[config.mk]
export PLATFORM = asap7
export DESIGN_NAME = muldiv_unit_flat
export DESIGN_NICKNAME = d
export VERILOG_FILES = /design/src/rtl/muldiv_unit_pkg.sv /design/src/rtl/muldiv_unit_if.sv /design/src/rtl/muldiv_unit.sv /design/src/flat_wrapper.sv
export SDC_FILE = /design/constraint.sdc
export NUM_CORES = 1
export LEC_CHECK = 0
export BUFFER_PORTS_ARGS = -buffer_cell BUFx2_ASAP7_75t_R
export CORE_ASPECT_RATIO = 0.6
export CORE_MARGIN = 1.5
export CORE_UTILIZATION = 29
export CORNER = WC
export DETAILED_ROUTE_END_ITERATION = 8
export PLACE_DENSITY = 0.49
export SETUP_SLACK_MARGIN = 2.0
export SLEW_MARGIN = 20
export SYNTH_ARGS = -nofsm -noshare
export SYNTH_HDL_FRONTEND = slang
export SYNTH_SLANG_ARGS = --single-unit
[constraint.sdc]
# times in ps, capacitances in fF
create_clock -name clk -period 2480 [get_ports clk]
set_clock_uncertainty 10 [all_clocks]
set_input_delay 620 -clock clk [delete_from_list [all_inputs] [get_ports clk]]
set_output_delay 620 -clock clk [all_outputs]
set_load 0.5 [all_outputs]
[src/rtl/muldiv_unit_pkg.sv]
// Shared types and constants for the iterative multiply/divide unit.
package muldiv_unit_pkg;

    localparam int MD_WIDTH = 32;

    typedef enum logic [1:0] {
        MD_MULT  = 2'b00,
        MD_MULTU = 2'b01,
        MD_DIV   = 2'b10,
        MD_DIVU  = 2'b11
    } muldiv_op_t;

    typedef enum logic [1:0] {
        IDLE = 2'b00,
        CALC = 2'b01,
        FIX  = 2'b10
    } muldiv_state_t;

endpackage

[src/rtl/muldiv_unit_if.sv]
// Execute-stage to multiply/divide unit bundle: operands, HI/LO moves, status and results.
interface muldiv_unit_if #(parameter int WIDTH = 32) ();
    import muldiv_unit_pkg::*;

    logic             start;
    muldiv_op_t       op;
    logic [WIDTH-1:0] a;
    logic [WIDTH-1:0] b;
    logic             mthi;
    logic             mtlo;
    logic [WIDTH-1:0] wdata;
    logic             busy;
    logic             done;
    logic [WIDTH-1:0] hi;
    logic [WIDTH-1:0] lo;

    modport master (
        output start, op, a, b, mthi, mtlo, wdata,
        input  busy, done, hi, lo
    );

    modport slave (
        input  start, op, a, b, mthi, mtlo, wdata,
        output busy, done, hi, lo
    );

endinterface

[src/rtl/muldiv_unit.sv]
// Radix-2 iterative multiply/divide unit with architectural HI/LO registers.
// One accumulator {rem/prodhi, quot/prodlo} and one WIDTH+1-bit adder serve
// both shift-add multiply and restoring shift-subtract divide on magnitudes;
// a final FIX cycle applies the result signs and writes HI/LO.
module muldiv_unit
    import muldiv_unit_pkg::*;
#(
    parameter int WIDTH = MD_WIDTH
) (
    input  logic          clk,
    input  logic          rst,
    muldiv_unit_if.slave  bus
);

    localparam int            CW   = $clog2(WIDTH);
    localparam logic [CW-1:0] LAST = CW'(WIDTH - 1);

    muldiv_state_t      state_q, state_d;
    logic [CW-1:0]      count_q;
    logic [2*WIDTH-1:0] acc_q;
    logic [WIDTH-1:0]   opb_q;      // multiplicand or divisor magnitude
    logic               div_q;
    logic               negq_q;     // negate product / quotient
    logic               negr_q;     // negate remainder
    logic [WIDTH-1:0]   hi_q, lo_q;
    logic               done_q;

    logic               in_div, in_sgn, in_dz, in_sa, in_sb;
    logic [WIDTH-1:0]   mag_a, mag_b;
    logic [WIDTH:0]     add_x, add_y, add_s;
    logic               add_c;
    logic [2*WIDTH-1:0] acc_step;
    logic [2*WIDTH-1:0] prod_neg;
    logic [WIDTH-1:0]   fix_hi, fix_lo;

    // Decode the incoming op and form operand magnitudes; divide-by-zero keeps raw a and drops signs.
    always_comb begin
        in_div = (bus.op == MD_DIV) || (bus.op == MD_DIVU);
        in_sgn = (bus.op == MD_MULT) || (bus.op == MD_DIV);
        in_dz  = in_div && (bus.b == '0);
        in_sa  = in_sgn && bus.a[WIDTH-1] && !in_dz;
        in_sb  = in_sgn && bus.b[WIDTH-1] && !in_dz;
        mag_a  = in_sa ? ('0 - bus.a) : bus.a;
        mag_b  = in_sb ? ('0 - bus.b) : bus.b;
    end

    // Shared adder: conditional add of multiplicand, or trial subtract of divisor.
    always_comb begin
        if (div_q) begin
            add_x = acc_q[2*WIDTH-1:WIDTH-1];
            add_y = ~{1'b0, opb_q};
            add_c = 1'b1;
        end else begin
            add_x = {1'b0, acc_q[2*WIDTH-1:WIDTH]};
            add_y = acc_q[0] ? {1'b0, opb_q} : '0;
            add_c = 1'b0;
        end
        add_s = add_x + add_y + {{WIDTH{1'b0}}, add_c};

        if (div_q) begin
            // Bit WIDTH of the difference is the borrow: set means restore the shifted remainder.
            if (!add_s[WIDTH])
                acc_step = {add_s[WIDTH-1:0], acc_q[WIDTH-2:0], 1'b1};
            else
                acc_step = {add_x[WIDTH-1:0], acc_q[WIDTH-2:0], 1'b0};
        end else begin
            acc_step = {add_s, acc_q[WIDTH-1:1]};
        end
    end

    // Sign correction of the finished magnitude result.
    always_comb begin
        prod_neg = '0 - acc_q;
        if (div_q) begin
            fix_lo = negq_q ? ('0 - acc_q[WIDTH-1:0]) : acc_q[WIDTH-1:0];
            fix_hi = negr_q ? ('0 - acc_q[2*WIDTH-1:WIDTH]) : acc_q[2*WIDTH-1:WIDTH];
        end else begin
            fix_lo = negq_q ? prod_neg[WIDTH-1:0]       : acc_q[WIDTH-1:0];
            fix_hi = negq_q ? prod_neg[2*WIDTH-1:WIDTH] : acc_q[2*WIDTH-1:WIDTH];
        end
    end

    // State register.
    always_ff @(posedge clk or posedge rst) begin
        if (rst)
            state_q <= IDLE;
        else
            state_q <= state_d;
    end

    // Next-state logic: IDLE -start-> CALC -count==0-> FIX -> IDLE.
    always_comb begin
        state_d = state_q;
        case (state_q)
            IDLE:    if (bus.start) state_d = CALC;
            CALC:    if (count_q == '0) state_d = FIX;
            FIX:     state_d = IDLE;
            default: state_d = IDLE;
        endcase
    end

    // Datapath: operand latch, iteration, HI/LO writes and done pulse.
    always_ff @(posedge clk or posedge rst) begin
        if (rst) begin
            count_q <= '0;
            acc_q   <= '0;
            opb_q   <= '0;
            div_q   <= 1'b0;
            negq_q  <= 1'b0;
            negr_q  <= 1'b0;
            hi_q    <= '0;
            lo_q    <= '0;
            done_q  <= 1'b0;
        end else begin
            done_q <= (state_q == FIX);
            case (state_q)
                IDLE: begin
                    if (bus.start) begin
                        count_q <= LAST;
                        div_q   <= in_div;
                        negq_q  <= in_sa ^ in_sb;
                        negr_q  <= in_sa;
                        if (in_div) begin
                            acc_q <= {{WIDTH{1'b0}}, mag_a};
                            opb_q <= mag_b;
                        end else begin
                            acc_q <= {{WIDTH{1'b0}}, mag_b};
                            opb_q <= mag_a;
                        end
                    end else begin
                        if (bus.mthi) hi_q <= bus.wdata;
                        if (bus.mtlo) lo_q <= bus.wdata;
                    end
                end
                CALC: begin
                    acc_q <= acc_step;
                    if (count_q != '0) count_q <= count_q - 1'b1;
                end
                FIX: begin
                    hi_q <= fix_hi;
                    lo_q <= fix_lo;
                end
                default: ;
            endcase
        end
    end

    assign bus.busy = (state_q != IDLE);
    assign bus.done = done_q;
    assign bus.hi   = hi_q;
    assign bus.lo   = lo_q;

endmodule

[src/flat_wrapper.sv]
// flat-port wrapper written by rule: the top's interface ports become plain ports
module muldiv_unit_flat import muldiv_unit_pkg::*;
#(
    parameter int WIDTH = MD_WIDTH
)
  (clk, rst, bus_start, bus_op, bus_a, bus_b, bus_mthi, bus_mtlo, bus_wdata, bus_busy, bus_done, bus_hi, bus_lo);
  muldiv_unit_if #(.WIDTH(WIDTH)) bus_i ();
  input  logic clk;
  input  logic rst;
  input wire logic [$bits(bus_i.start)-1:0] bus_start;
  input wire logic [$bits(bus_i.op)-1:0] bus_op;
  input wire logic [$bits(bus_i.a)-1:0] bus_a;
  input wire logic [$bits(bus_i.b)-1:0] bus_b;
  input wire logic [$bits(bus_i.mthi)-1:0] bus_mthi;
  input wire logic [$bits(bus_i.mtlo)-1:0] bus_mtlo;
  input wire logic [$bits(bus_i.wdata)-1:0] bus_wdata;
  output wire logic [$bits(bus_i.busy)-1:0] bus_busy;
  output wire logic [$bits(bus_i.done)-1:0] bus_done;
  output wire logic [$bits(bus_i.hi)-1:0] bus_hi;
  output wire logic [$bits(bus_i.lo)-1:0] bus_lo;
  assign bus_i.start = bus_start;
  assign bus_i.op = bus_op;
  assign bus_i.a = bus_a;
  assign bus_i.b = bus_b;
  assign bus_i.mthi = bus_mthi;
  assign bus_i.mtlo = bus_mtlo;
  assign bus_i.wdata = bus_wdata;
  assign bus_busy = bus_i.busy;
  assign bus_done = bus_i.done;
  assign bus_hi = bus_i.hi;
  assign bus_lo = bus_i.lo;
  muldiv_unit #(.WIDTH(WIDTH)) u_core (.clk(clk), .rst(rst), .bus(bus_i));
endmodule
Yosys cells after proc, flatten, opt, wreduce, memory -nomap -nowiden
Cells that the tools add are included.
- register bits after elaboration: 171
- word-level logic and storage cells: 82
- latch bits: 0
- RAM bits: 0
- memories: 0
- output and inout port bits: 66
- bits in read-only memories: 0
- $add $sub $neg: 8
- reduce and logical (&&, ||, !) cells: 22
- multipliers: 0
- eq/ne operators: 10
- bitwise operators: 2
- mux-type cells: 30
- order comparisons: 0
- shifts and indexed selects: 0
- div/mod/pow operators: 0
- operators by type and width (cell ; count):
    32-bit 2-to-1 mux ; 15
    64-bit 2-to-1 mux ; 3
    32-bit one-hot mux with 2 select lines ; 2
    64-bit one-hot mux with 2 select lines ; 1
    1-bit by 32-bit subtractor with 32-bit output (first input constant) ; 4
    33-bit 2-to-1 mux ; 2
    1-bit by 64-bit subtractor with 64-bit output (first input constant) ; 1
    33-bit by 1-bit adder with 33-bit output ; 1
    33-bit adder ; 1
    32-bit NOT with 33-bit output ; 1
    32-bit logical NOT ; 1
    5-bit 2-to-1 mux ; 2
    5-bit one-hot mux with 2 select lines ; 1
    3-bit AND reduction ; 3
    2-bit inequality test (second input constant) ; 4
    2-bit == test (second input constant) ; 3
    2-bit AND reduction ; 3
    2-bit nonzero test ; 3
    1-bit logical AND ; 5
    5-bit logical NOT ; 1
    5-bit nonzero test ; 1
    5-bit by 1-bit subtractor with 5-bit output (second input constant) ; 1
    2-bit logical NOT ; 2
    2-bit 2-to-1 mux ; 2
    7 further kinds ; 9

Longest topological paths before layout
Gate-level depths: netlist of run 1.
- depth after elaboration: 9
- gate-level depth with buffers: 24
- mapped depth without buffers: 17

Least setup slack after synthesis of run 1
OpenSTA, ideal clock, no wires.
- path type: input port to flip-flop
- from: input bus_b[4]
- to: register u_core.acc_q[7]
- path buffers: 2
- data arrival time: 1277.3 ps
- setup slack: 1155.4 ps
- stages on the path: 13
- cell sequence: OR5x1 -> OR4x1 -> OR3x1 -> OR4x1 -> OR4x1 -> OA211x2 -> BUFx3 -> BUFx3 -> AND2x2 -> XNOR2x1 -> AO21x1 -> OA21x2 -> AOI21x1
- word-level cells in the longest chain between the ends: 8
- ends and longest elaborated chain (what ; line ; source):
    start: declaration ; flat_wrapper.sv:13 ; input wire logic [$bits(bus_i.b)-1:0] bus_b;
    branches (longest 5 deep; another with 1-bit by 32-bit subtractor with 32-bit output) ; - ;
    32-bit 2-to-1 mux * ; muldiv_unit.sv:123 ; if (in_div) begin
    64-bit 2-to-1 mux * ; muldiv_unit.sv:118 ; if (bus.start) begin
    64-bit one-hot mux with 2 select lines * ; muldiv_unit.sv:116 ; case (state_q)
    end signal: assignment ; muldiv_unit.sv:124 ; acc_q <= {{WIDTH{1'b0}}, mag_a};
    end signal: assignment ; muldiv_unit.sv:127 ; acc_q <= {{WIDTH{1'b0}}, mag_b};
    end signal: assignment ; muldiv_unit.sv:136 ; acc_q <= acc_step;
    end: declaration ; muldiv_unit.sv:20 ; logic [2*WIDTH-1:0] acc_q;
Every way passes the cells marked *. The select of a mux whose other input is x is not followed.
A chain may end at the register's enable or synchronous reset.

Worst setup path in the final report of run 1
- from: register u_core.div_q
- to: register u_core.acc_q[35]
- word-level cells in the longest chain between the ends: 6
- ends and longest elaborated chain (what ; line ; source):
    start: declaration ; muldiv_unit.sv:22 ; logic div_q;
    start signal: assignment ; muldiv_unit.sv:120 ; div_q <= in_div;
    33-bit 2-to-1 mux ; muldiv_unit.sv:49 ; if (div_q) begin
    33-bit adder ; muldiv_unit.sv:58 ; add_s = add_x + add_y + {{WIDTH{1'b0}}, add_c};
    33-bit by 1-bit adder with 33-bit output ; muldiv_unit.sv:58 ;
    64-bit 2-to-1 mux ; muldiv_unit.sv:62 ; if (!add_s[WIDTH])
    64-bit 2-to-1 mux * ; muldiv_unit.sv:60 ; if (div_q) begin
    64-bit one-hot mux with 2 select lines * ; muldiv_unit.sv:116 ;
Mark *: on every way between the ends. The rest lies on a longest branch, timed or not.

==> flow_summary.yaml, run 1 <==
run_status:
  run_status: "finished, final reports clean"
worst_setup_path:
  worst_path_max_delay_cell: "BUFx3"
  crit_chain: "BUFx5, BUFx3, BUFx3, NOR2x1, AO32x1, OA22x2, OA21x2, OR5x1, AOI21x1, OR4x1, NAND3x1, NAND2x1, BUFx2, OA211x2, AO221x1"
  startpoint_type: "flop"
  critPathCaptureType: "flop"
  crit_arrival_ps: 1472
  required_ps: 2557
  crit_type: "reg -> reg"
  critPathMaxFanout: 61
  max_stage_delay_ps: 145
  rrSetupSlack_ps: 1084
  cpMostUsedCell: "BUFx3"
timing:
  slew_violations: 0
  worst_pin_slew_ps: 249
  layout_setup_ws_ps: 1084
  min_period_ps: 1396
  maxSlewHeadroom_pct: 22.2
  post-route-period-util_pct: 56.3
  rsz0062_at_grt: "no"
  clock.fmax_mhz: 717
  fin_setup_tns_ps: 0
  finalHoldViolations: 0
  setup_viol: 0
hold_path:
  hold_path.class: "reg -> reg"
cts:
  cts-root-buf: "BUFx8"
  ctsHoldBuffers: 0
  cts_buffers: 17
  cts_tree: "built"
  ctsResizeCount: 0
  clkTransAtPathRegs_ps: 23
  cts_num_sinks: 171
  htree_levels: 4
  clk-insertion-delay-late_ps: 124
  clock_path_buffers: 2
  post-cts-setup-buffer-count: 0
die:
  die_h_um: 26.2
  top_level_ports: 169
  dieArea_mm2: 0.00110
  rows: 85
  core_um2: 889
  fp.dieW_um: 41.7
  initial_utilization_pct: 29.4
detailed_routing:
  wl_per_cell_um: 3.68
  via_per_inst: 8.93
  final_antenna_net_count: 0
  num_vias: 22700
  drt_iter0_drc: 605
  wl_um: 9360
  firstDrtPassIters: 6
  post-route-drc-count: 0
synthesis:
  ys_async_sr_fraction_pct: 100
  synth_top_area_cell: "DFFASRHQNx1"
  yosys_warnings: 1
  synth_ff_type: "DFFASRHQNx1"
  ys_types: 41
  synth_seq_cells: 171
  syn_avg_cell_area_um2: 0.123
  postSynthCellCount: 2124
  syn-cell-area_um2: 261
  synth_area_leaders: "DFFASRHQNx1 (25%), XNOR2x2 (9.6%), AO21x1 (7.2%)"
  synth.top_cell.area_share_pct: 24.8
  yosysSeqAreaShare_pct: 24.8
global_routing:
  grt_pass1_vias: 18900
  grt_usage_pct: 9.82
  grt_overflow: 0
  grt_max_degree: 82
  grt_pass1_wl_um: 13000
placed_design:
  hpwl_um: 7360
  gp_congestion: 0.612
  dp_slack_ps: 1019
  port_buffers: 168
finish:
  mostFrequentLayoutCells: "AO21x1 (213), BUFx2 (189), DFFASRHQNx1 (171), TIEHIx1 (171), OA21x2 (164)"
  area_growth_pct: 8.86
  n_antenna_cell: 0
  drive_gt1_share_pct: 38.9
  final_common_cell: "AO21x1"
  final_nets: 2424
power:
  cellPowerDensity_mw_per_mm2: 3200
  vdd_ir_drop_max_uv: 1030
  p_leak_nw: 2780
flow_run:
  drv_cap: 0
[flip-flops by register name, indices dropped and copies added (netlist names)]
register,cells
u_core.state_q,2
u_core.bus.done,1
u_core.opb_q,32
u_core.negr_q,1
u_core.acc_q,64
u_core.bus.lo,32
u_core.bus.hi,32
u_core.div_q,1
u_core.negq_q,1
u_core.count_q,5
[Yosys cell counts (40+ instances only)]
master / n
OAI21x1: 40
AND3x1: 85
AO21x1: 214
NAND2x1: 132
XNOR2x2: 157
NOR2x1: 65
AND2x2: 130
BUFx2: 186
DFFASRHQNx1: 171
OR3x1: 109
OA211x2: 82
INVx1: 165
OR2x2: 55
AOI21x1: 78
OA21x2: 164
[logic make-up after synthesis]
kind of cell	after synthesis	synth area share [%]
DFF	171	24.8
adders and majority gates	12	0.659
and+or+nand+nor	667	23.4
buffers and inverters	357	8.16
other	1	0.0168
AOI/OAI and AO/OA	730	31.5
xor gates and xnor gates	186	11.4
[power by group]
group	total [mW]	switching, mW	internal, mW
logic	0.648	0.308	0.338
registers	0.185	0.0659	0.119
clock network	0.0758	0.0351	0.0405
total	0.909	0.409	0.497
[path summary, 6_finish.rpt]
path,from,to,cells after the start
setup / recovery,u_core.div_q,u_core.acc_q[35],15
hold / removal,u_core.count_q[2],u_core.count_q[2],1
setup reg to reg,u_core.div_q,u_core.acc_q[35],15
hold reg to reg,u_core.count_q[2],u_core.count_q[2],1
max in group asynchronous,rst,u_core.bus.hi[28],3
min in group asynchronous,rst,u_core.opb_q[4],2
[critical path: cells and delay by family (launching register included)]
family          cells  cell delay (ps)
buf+inv             4              508
simple gates        5              390
compound gates      6              288
flops               1              126
[area by class of cell]
| cell class | instances | area, um^2 |
|---|---|---|
| sequential | 171 | 64.8 |
| inverter | 165 | 7.32 |
| fill | 4355 | 604 |
| clock inverter | 15 | 3.32 |
| clock buffer | 17 | 5.31 |
| tie | 171 | 7.48 |
| tap | 213 | 6.21 |
| multi-input combinational | 1595 | 175 |
| timing repair buffer | 198 | 14.8 |
[layer usage]
layer	GRT usage [%]	wire length (um)	vias to the layer above
M2	27.2	4240	13100
M7	0	0	-
M1	-	-	7688
M4	5.28	1430	156
M6	0.201	20	0
M3	15.0	3550	1830
M5	1.10	117	4
[metrics by stage]
stage	utilization [%]	area, um^2	total power [mW]	hold slack [ps]	cells
after global routing	32.0	284	0.940	75.5	2545
after global placement	31.0	276	0.822	72.3	2513
after detailed placement	31.0	276	0.826	73.7	2513
after floorplan	-	269	0.723	68.7	2294
after CTS	32.0	284	0.902	73.4	2545
final	32.0	284	0.909	72.6	2545
Note: power is estimated with default switching activity, not from simulation.
==> inputs of run 2 (changes only) <==
- PLACE_DENSITY: 0.49 -> 0.5
- clock period: 2480 -> 1245 ps (I/O delays scaled with it)
==> run 2 against run 1 <==
Effect of this change: cell area rose by 0.28%; flip-flop and latch count did not move; die area unchanged; critical path depth is 1 lower; register-to-register slack got worse by 970 ps; clock power up 98%; routed wire length shrank 1.5%; via count about the same; critical path type unchanged; sequential power increased by 98%; setup slack worse by 970 ps.
==> flow_summary.yaml, run 2 (synthesized netlist as in run 1, its figures left out) <==
detailed_routing:
  wl_per_cell_um: 3.61
  post-route-drc-count: 0
  firstDrtPassIters: 4
  final_antenna_net_count: 0
  wl_um: 9220
  num_vias: 22800
  drt_iter0_drc: 604
  via_per_inst: 8.91
cts:
  clkTransAtPathRegs_ps: 24
  clk-insertion-delay-late_ps: 131
  cts-root-buf: "BUFx8"
  post-cts-setup-buffer-count: 0
  htree_levels: 4
  cts_buffers: 17
  ctsHoldBuffers: 0
  ctsResizeCount: 0
  cts_num_sinks: 171
  cts_tree: "built"
  clock_path_buffers: 2
worst_setup_path:
  crit_chain: "BUFx6f, BUFx5, OA211x2, AOI211x1, OA31x2, OA211x2, OR5x1, AOI21x1, OR4x1, AO21x1, BUFx2, AND3x1, XNOR2x2, AO222x2"
  worst_path_max_delay_cell: "DFFASRHQNx1"
  rr_endpoint: "u_core.acc_q[34]"
  cpMostUsedCell: "OA211x2"
  reg2reg_from: "u_core.div_q"
  crit_type: "reg -> reg"
  required_ps: 1342
  worstRegToRegCells: 14
  crit_arrival_ps: 1232
  critPathCaptureType: "flop"
  crit_start: "u_core.div_q"
  critPathMaxFanout: 70
  max_stage_delay_ps: 137
  cp-endpoint: "u_core.acc_q[34]"
  startpoint_type: "flop"
  rrSetupSlack_ps: 110
global_routing:
  grt_max_degree: 76
  grt_pass1_vias: 19100
  grt_usage_pct: 9.71
  grt_overflow: 0
  grt_pass1_wl_um: 12900
power:
  p_leak_nw: 2800
  cellPowerDensity_mw_per_mm2: 6350
  vdd_ir_drop_max_uv: 2490
timing:
  maxSlewHeadroom_pct: 18.2
  finalHoldViolations: 0
  worst_pin_slew_ps: 262
  setup_viol: 0
  fin_setup_tns_ps: 0
  hold_ws_ps: 73.9
  min_period_ps: 1135
  rsz0062_at_grt: "no"
  clock.fmax_mhz: 881
  slew_violations: 0
  post-route-period-util_pct: 91.2
finish:
  final_common_cell: "AO21x1"
  drive_gt1_share_pct: 39.2
  n_antenna_cell: 0
  area_growth_pct: 9.17
  fin_cells: 2555
  seq_area_um2: 64.8
  mostFrequentLayoutCells: "AO21x1 (213), BUFx2 (196), DFFASRHQNx1 (171), TIEHIx1 (171), OA21x2 (164)"
  fillers: 4218
  multi_input_area_um2: 175
  top_register: "u_core.acc_q"
  final_nets: 2434
  largest_reg_flops: 64
placed_design:
  dp_cells: 2523
  port_buffers: 168
  hpwl_um: 7290
  gp_congestion: 0.604
die:
  fp.dieW_um: 41.7
  die_h_um: 26.2
  top_level_ports: 169
  rows: 85
  initial_utilization_pct: 29.4
  core_um2: 889
  dieArea_mm2: 0.00110
hold_path:
  hold_path.class: "reg -> reg"
flow_run:
  drv_cap: 0
run_status:
  run_status: "finished, final reports clean"
-- run 2: cell count changes in the layout (fill, tap and decap cells not counted), moves of 2 or more --
cell and change:
CKINVDCx8 +2, INVx5 -2, CKINVDCx6p67 -2, BUFx2 +7
-- run 2: worst min path at each step --
stage | start | endpoint | slack, ps | cells after the start
floorplan | u_core.count_q[2] | u_core.count_q[2] | 69 | 1
global placement | u_core.count_q[2] | u_core.count_q[2] | 72 | 1
detailed placement | u_core.count_q[2] | u_core.count_q[2] | 73 | 1
CTS | u_core.count_q[2] | u_core.count_q[2] | 73 | 1
global route | u_core.count_q[2] | u_core.count_q[2] | 76 | 1
finish | u_core.count_q[2] | u_core.count_q[2] | 74 | 1
-- run 2: critical path, delay by kind of cell (launching register included) --
kind | cells | cell delay, ps
AOI/OAI and AO/OA | 7 | 381
buffers and inverters | 3 | 273
and+or+nand+nor | 3 | 193
DFF | 1 | 137
xor gates and xnor gates | 1 | 54
-- run 2: report_power, final --
group / leakage, nW / switching (mW) / internal [mW] / total (mW)
clock network: 153 / 0.0689 / 0.0807 / 0.150
logic: 2220 / 0.616 / 0.676 / 1.29
registers: 433 / 0.130 / 0.237 / 0.367
-- run 2: metrics by stage --
step	setup WS [ps]	power (mW)	instance area, um^2	util (%)
after CTS	143	1.79	285	32.1
final	110	1.81	285	32.1
after detailed placement	136	1.64	276	31.1
after global routing	83.6	1.87	285	32.1
after global placement	146	1.64	276	31.1
after floorplan	4.32	1.44	269	-
-- run 2: area by class of cell --
type,instances,share of cell area [%]
Tie cell,171,2.62
Clock inverter,15,1.14
Multi-Input combinational cell,1595,61.4
Tap cell,213,2.18
Timing Repair Buffer,208,5.51
Clock buffer,17,1.86
Sequential cell,171,22.7
Inverter,165,2.57
-- run 2: metal layers --
metal,vias to the layer above,track usage [%],routed length [um]
M4,153,5.71,1510
M5,6,1.22,131
M6,0,0,1
M1,7711,-,-
M2,12900,26.3,4080
M3,1949,14.9,3490
M7,-,0,0
==> inputs of run 3 (changes only) <==
- CTS_BUF_LIST: not set -> BUFx8_ASAP7_75t_R
==> run 3 against run 2 <==
Effect of this change: non-clock buffer count unchanged; die area is the same; clock-buffer cell count stayed put; critical endpoint unchanged; largest power group unchanged.
==> flow_summary.yaml, run 3 (synthesized netlist as in run 1, its figures left out) <==
worst_setup_path:
  worst_path_max_delay_cell: "DFFASRHQNx1"
  cpMostUsedCell: "OA211x2"
  reg2reg_from: "u_core.div_q"
  rrSetupSlack_ps: 119
  required_ps: 1327
  crit_cells: 14
  critPathCaptureType: "flop"
  max_stage_delay_ps: 140
  crit_type: "reg -> reg"
  startpoint_type: "flop"
  critPathMaxFanout: 70
  crit_arrival_ps: 1208
  rr_endpoint: "u_core.acc_q[34]"
  crit_chain: "BUFx6f, BUFx5, OA211x2, AOI211x1, OA31x2, OA211x2, OR5x1, AOI21x1, OR4x1, AO21x1, BUFx2, AND3x1, XNOR2x2, AO222x2"
  worstRegToRegCells: 14
  critPathTopFamily: "compound AO/OA/AOI/OAI gates"
  crit_buf_inv: 3
detailed_routing:
  post-route-drc-count: 0
  via_per_inst: 8.92
  firstDrtPassIters: 4
  drt_iter0_drc: 623
  num_vias: 22800
  final_antenna_net_count: 0
  wl_um: 9220
  wl_per_cell_um: 3.61
timing:
  worst_pin_slew_ps: 243
  layout_setup_ws_ps: 119
  fin_setup_tns_ps: 0
  finalHoldViolations: 0
  clock.fmax_mhz: 888
  slew_violations: 0
  post-route-period-util_pct: 90.4
  setup_viol: 0
  rsz0062_at_grt: "no"
  min_period_ps: 1126
  hold_ws_ps: 73.4
  maxSlewHeadroom_pct: 24.1
die:
  fp.dieW_um: 41.7
  initial_utilization_pct: 29.4
  dieArea_mm2: 0.00110
  die_h_um: 26.2
  core_um2: 889
  top_level_ports: 169
  rows: 85
finish:
  top_register: "u_core.acc_q"
  multi_input_area_um2: 175
  final_nets: 2434
  fillers: 4231
  final_util_pct: 31.8
  seq_area_um2: 64.8
  final_common_cell: "AO21x1"
  mostFrequentLayoutCells: "AO21x1 (213), BUFx2 (196), DFFASRHQNx1 (171), TIEHIx1 (171), OA21x2 (164)"
  fin_cells: 2555
  largest_reg_flops: 64
  drive_gt1_share_pct: 39.2
  area_growth_pct: 8.28
  n_antenna_cell: 0
run_status:
  run_status: "finished, final reports clean"
hold_path:
  whs_endpoint: "u_core.bus.lo[12]"
  min_path_cells: 1
  hold_start: "u_core.bus.lo[12]"
  hold_path.class: "reg -> reg"
cts:
  clock_path_buffers: 2
  clkTransAtPathRegs_ps: 32
  ctsResizeCount: 0
  cts_buffers: 17
  clk-insertion-delay-late_ps: 105
  cts_num_sinks: 171
  htree_levels: 4
  cts-root-buf: "BUFx8"
  cts_tree: "built"
  ctsHoldBuffers: 0
  post-cts-setup-buffer-count: 0
global_routing:
  grt_overflow: 0
  grt_max_degree: 76
  grt_pass1_wl_um: 12900
  grt_usage_pct: 9.70
  grt_pass1_vias: 19000
placed_design:
  hpwl_um: 7290
  gp_congestion: 0.604
  dp_cells: 2523
  dp_slack_ps: 136
  port_buffers: 168
flow_run:
  drv_cap: 0
power:
  p_leak_nw: 2740
  cellPowerDensity_mw_per_mm2: 6250
  vdd_ir_drop_max_uv: 2050
run 3: changes by cell type in the layout (fill, tap and decap cells not counted):
cell     delta
BUFx16f    -16
BUFx8      +16
run 3: through the flow:
stage / total power, mW / area (um^2)
finish: 1.77 / 283
global route: 1.83 / 283
CTS: 1.75 / 283
detailed placement: 1.64 / 276
global placement: 1.64 / 276
floorplan: 1.44 / 269
run 3: worst register-to-register path, delay by kind of cell (launching register included):
family / cells / stage delay (ps)
and+or+nand+nor: 3 / 193
xor gates and xnor gates: 1 / 54
DFF: 1 / 140
AOI/OAI and AO/OA: 7 / 425
buffers and inverters: 3 / 294
run 3: final cells by class:
type,instances,share of cell area (%)
multi-input combinational,1595,61.9
clock inverter,15,1.14
tap,213,2.20
sequential,171,22.9
inverter,165,2.59
timing repair buffer,208,5.56
tie,171,2.65
clock buffer,17,1.05
run 3: where the power goes:
part | internal (mW) | total [mW] | switching [mW]
clock | 0.0446 | 0.106 | 0.0617
combinational | 0.676 | 1.29 | 0.616
sequential | 0.236 | 0.366 | 0.130
total | 0.956 | 1.77 | 0.808
run 3: routing by layer:
| metal | routed length, um | track usage (%) | up-vias | part of all wire, % |
|---|---|---|---|---|
| M7 | 0 | 0 | - | 0 |
| M6 | 0 | 0 | 0 | 0 |
| M5 | 135 | 1.28 | 2 | 1.5 |
| M4 | 1490 | 5.61 | 148 | 16 |
| M3 | 3490 | 14.8 | 1937 | 38 |
| M2 | 4110 | 26.5 | 13000 | 45 |
| M1 | - | - | 7709 | - |
run 3: worst max path at each step:
stage                       startpoint  slack, ps               end
after CTS                 u_core.div_q        146  u_core.acc_q[34]
after floorplan           u_core.div_q          4  u_core.acc_q[33]
after global placement        bus_b[0]        146  u_core.acc_q[14]
after global routing      u_core.div_q         88  u_core.acc_q[34]
after detailed placement      bus_b[0]        136  u_core.acc_q[14]
final                     u_core.div_q        119  u_core.acc_q[34]
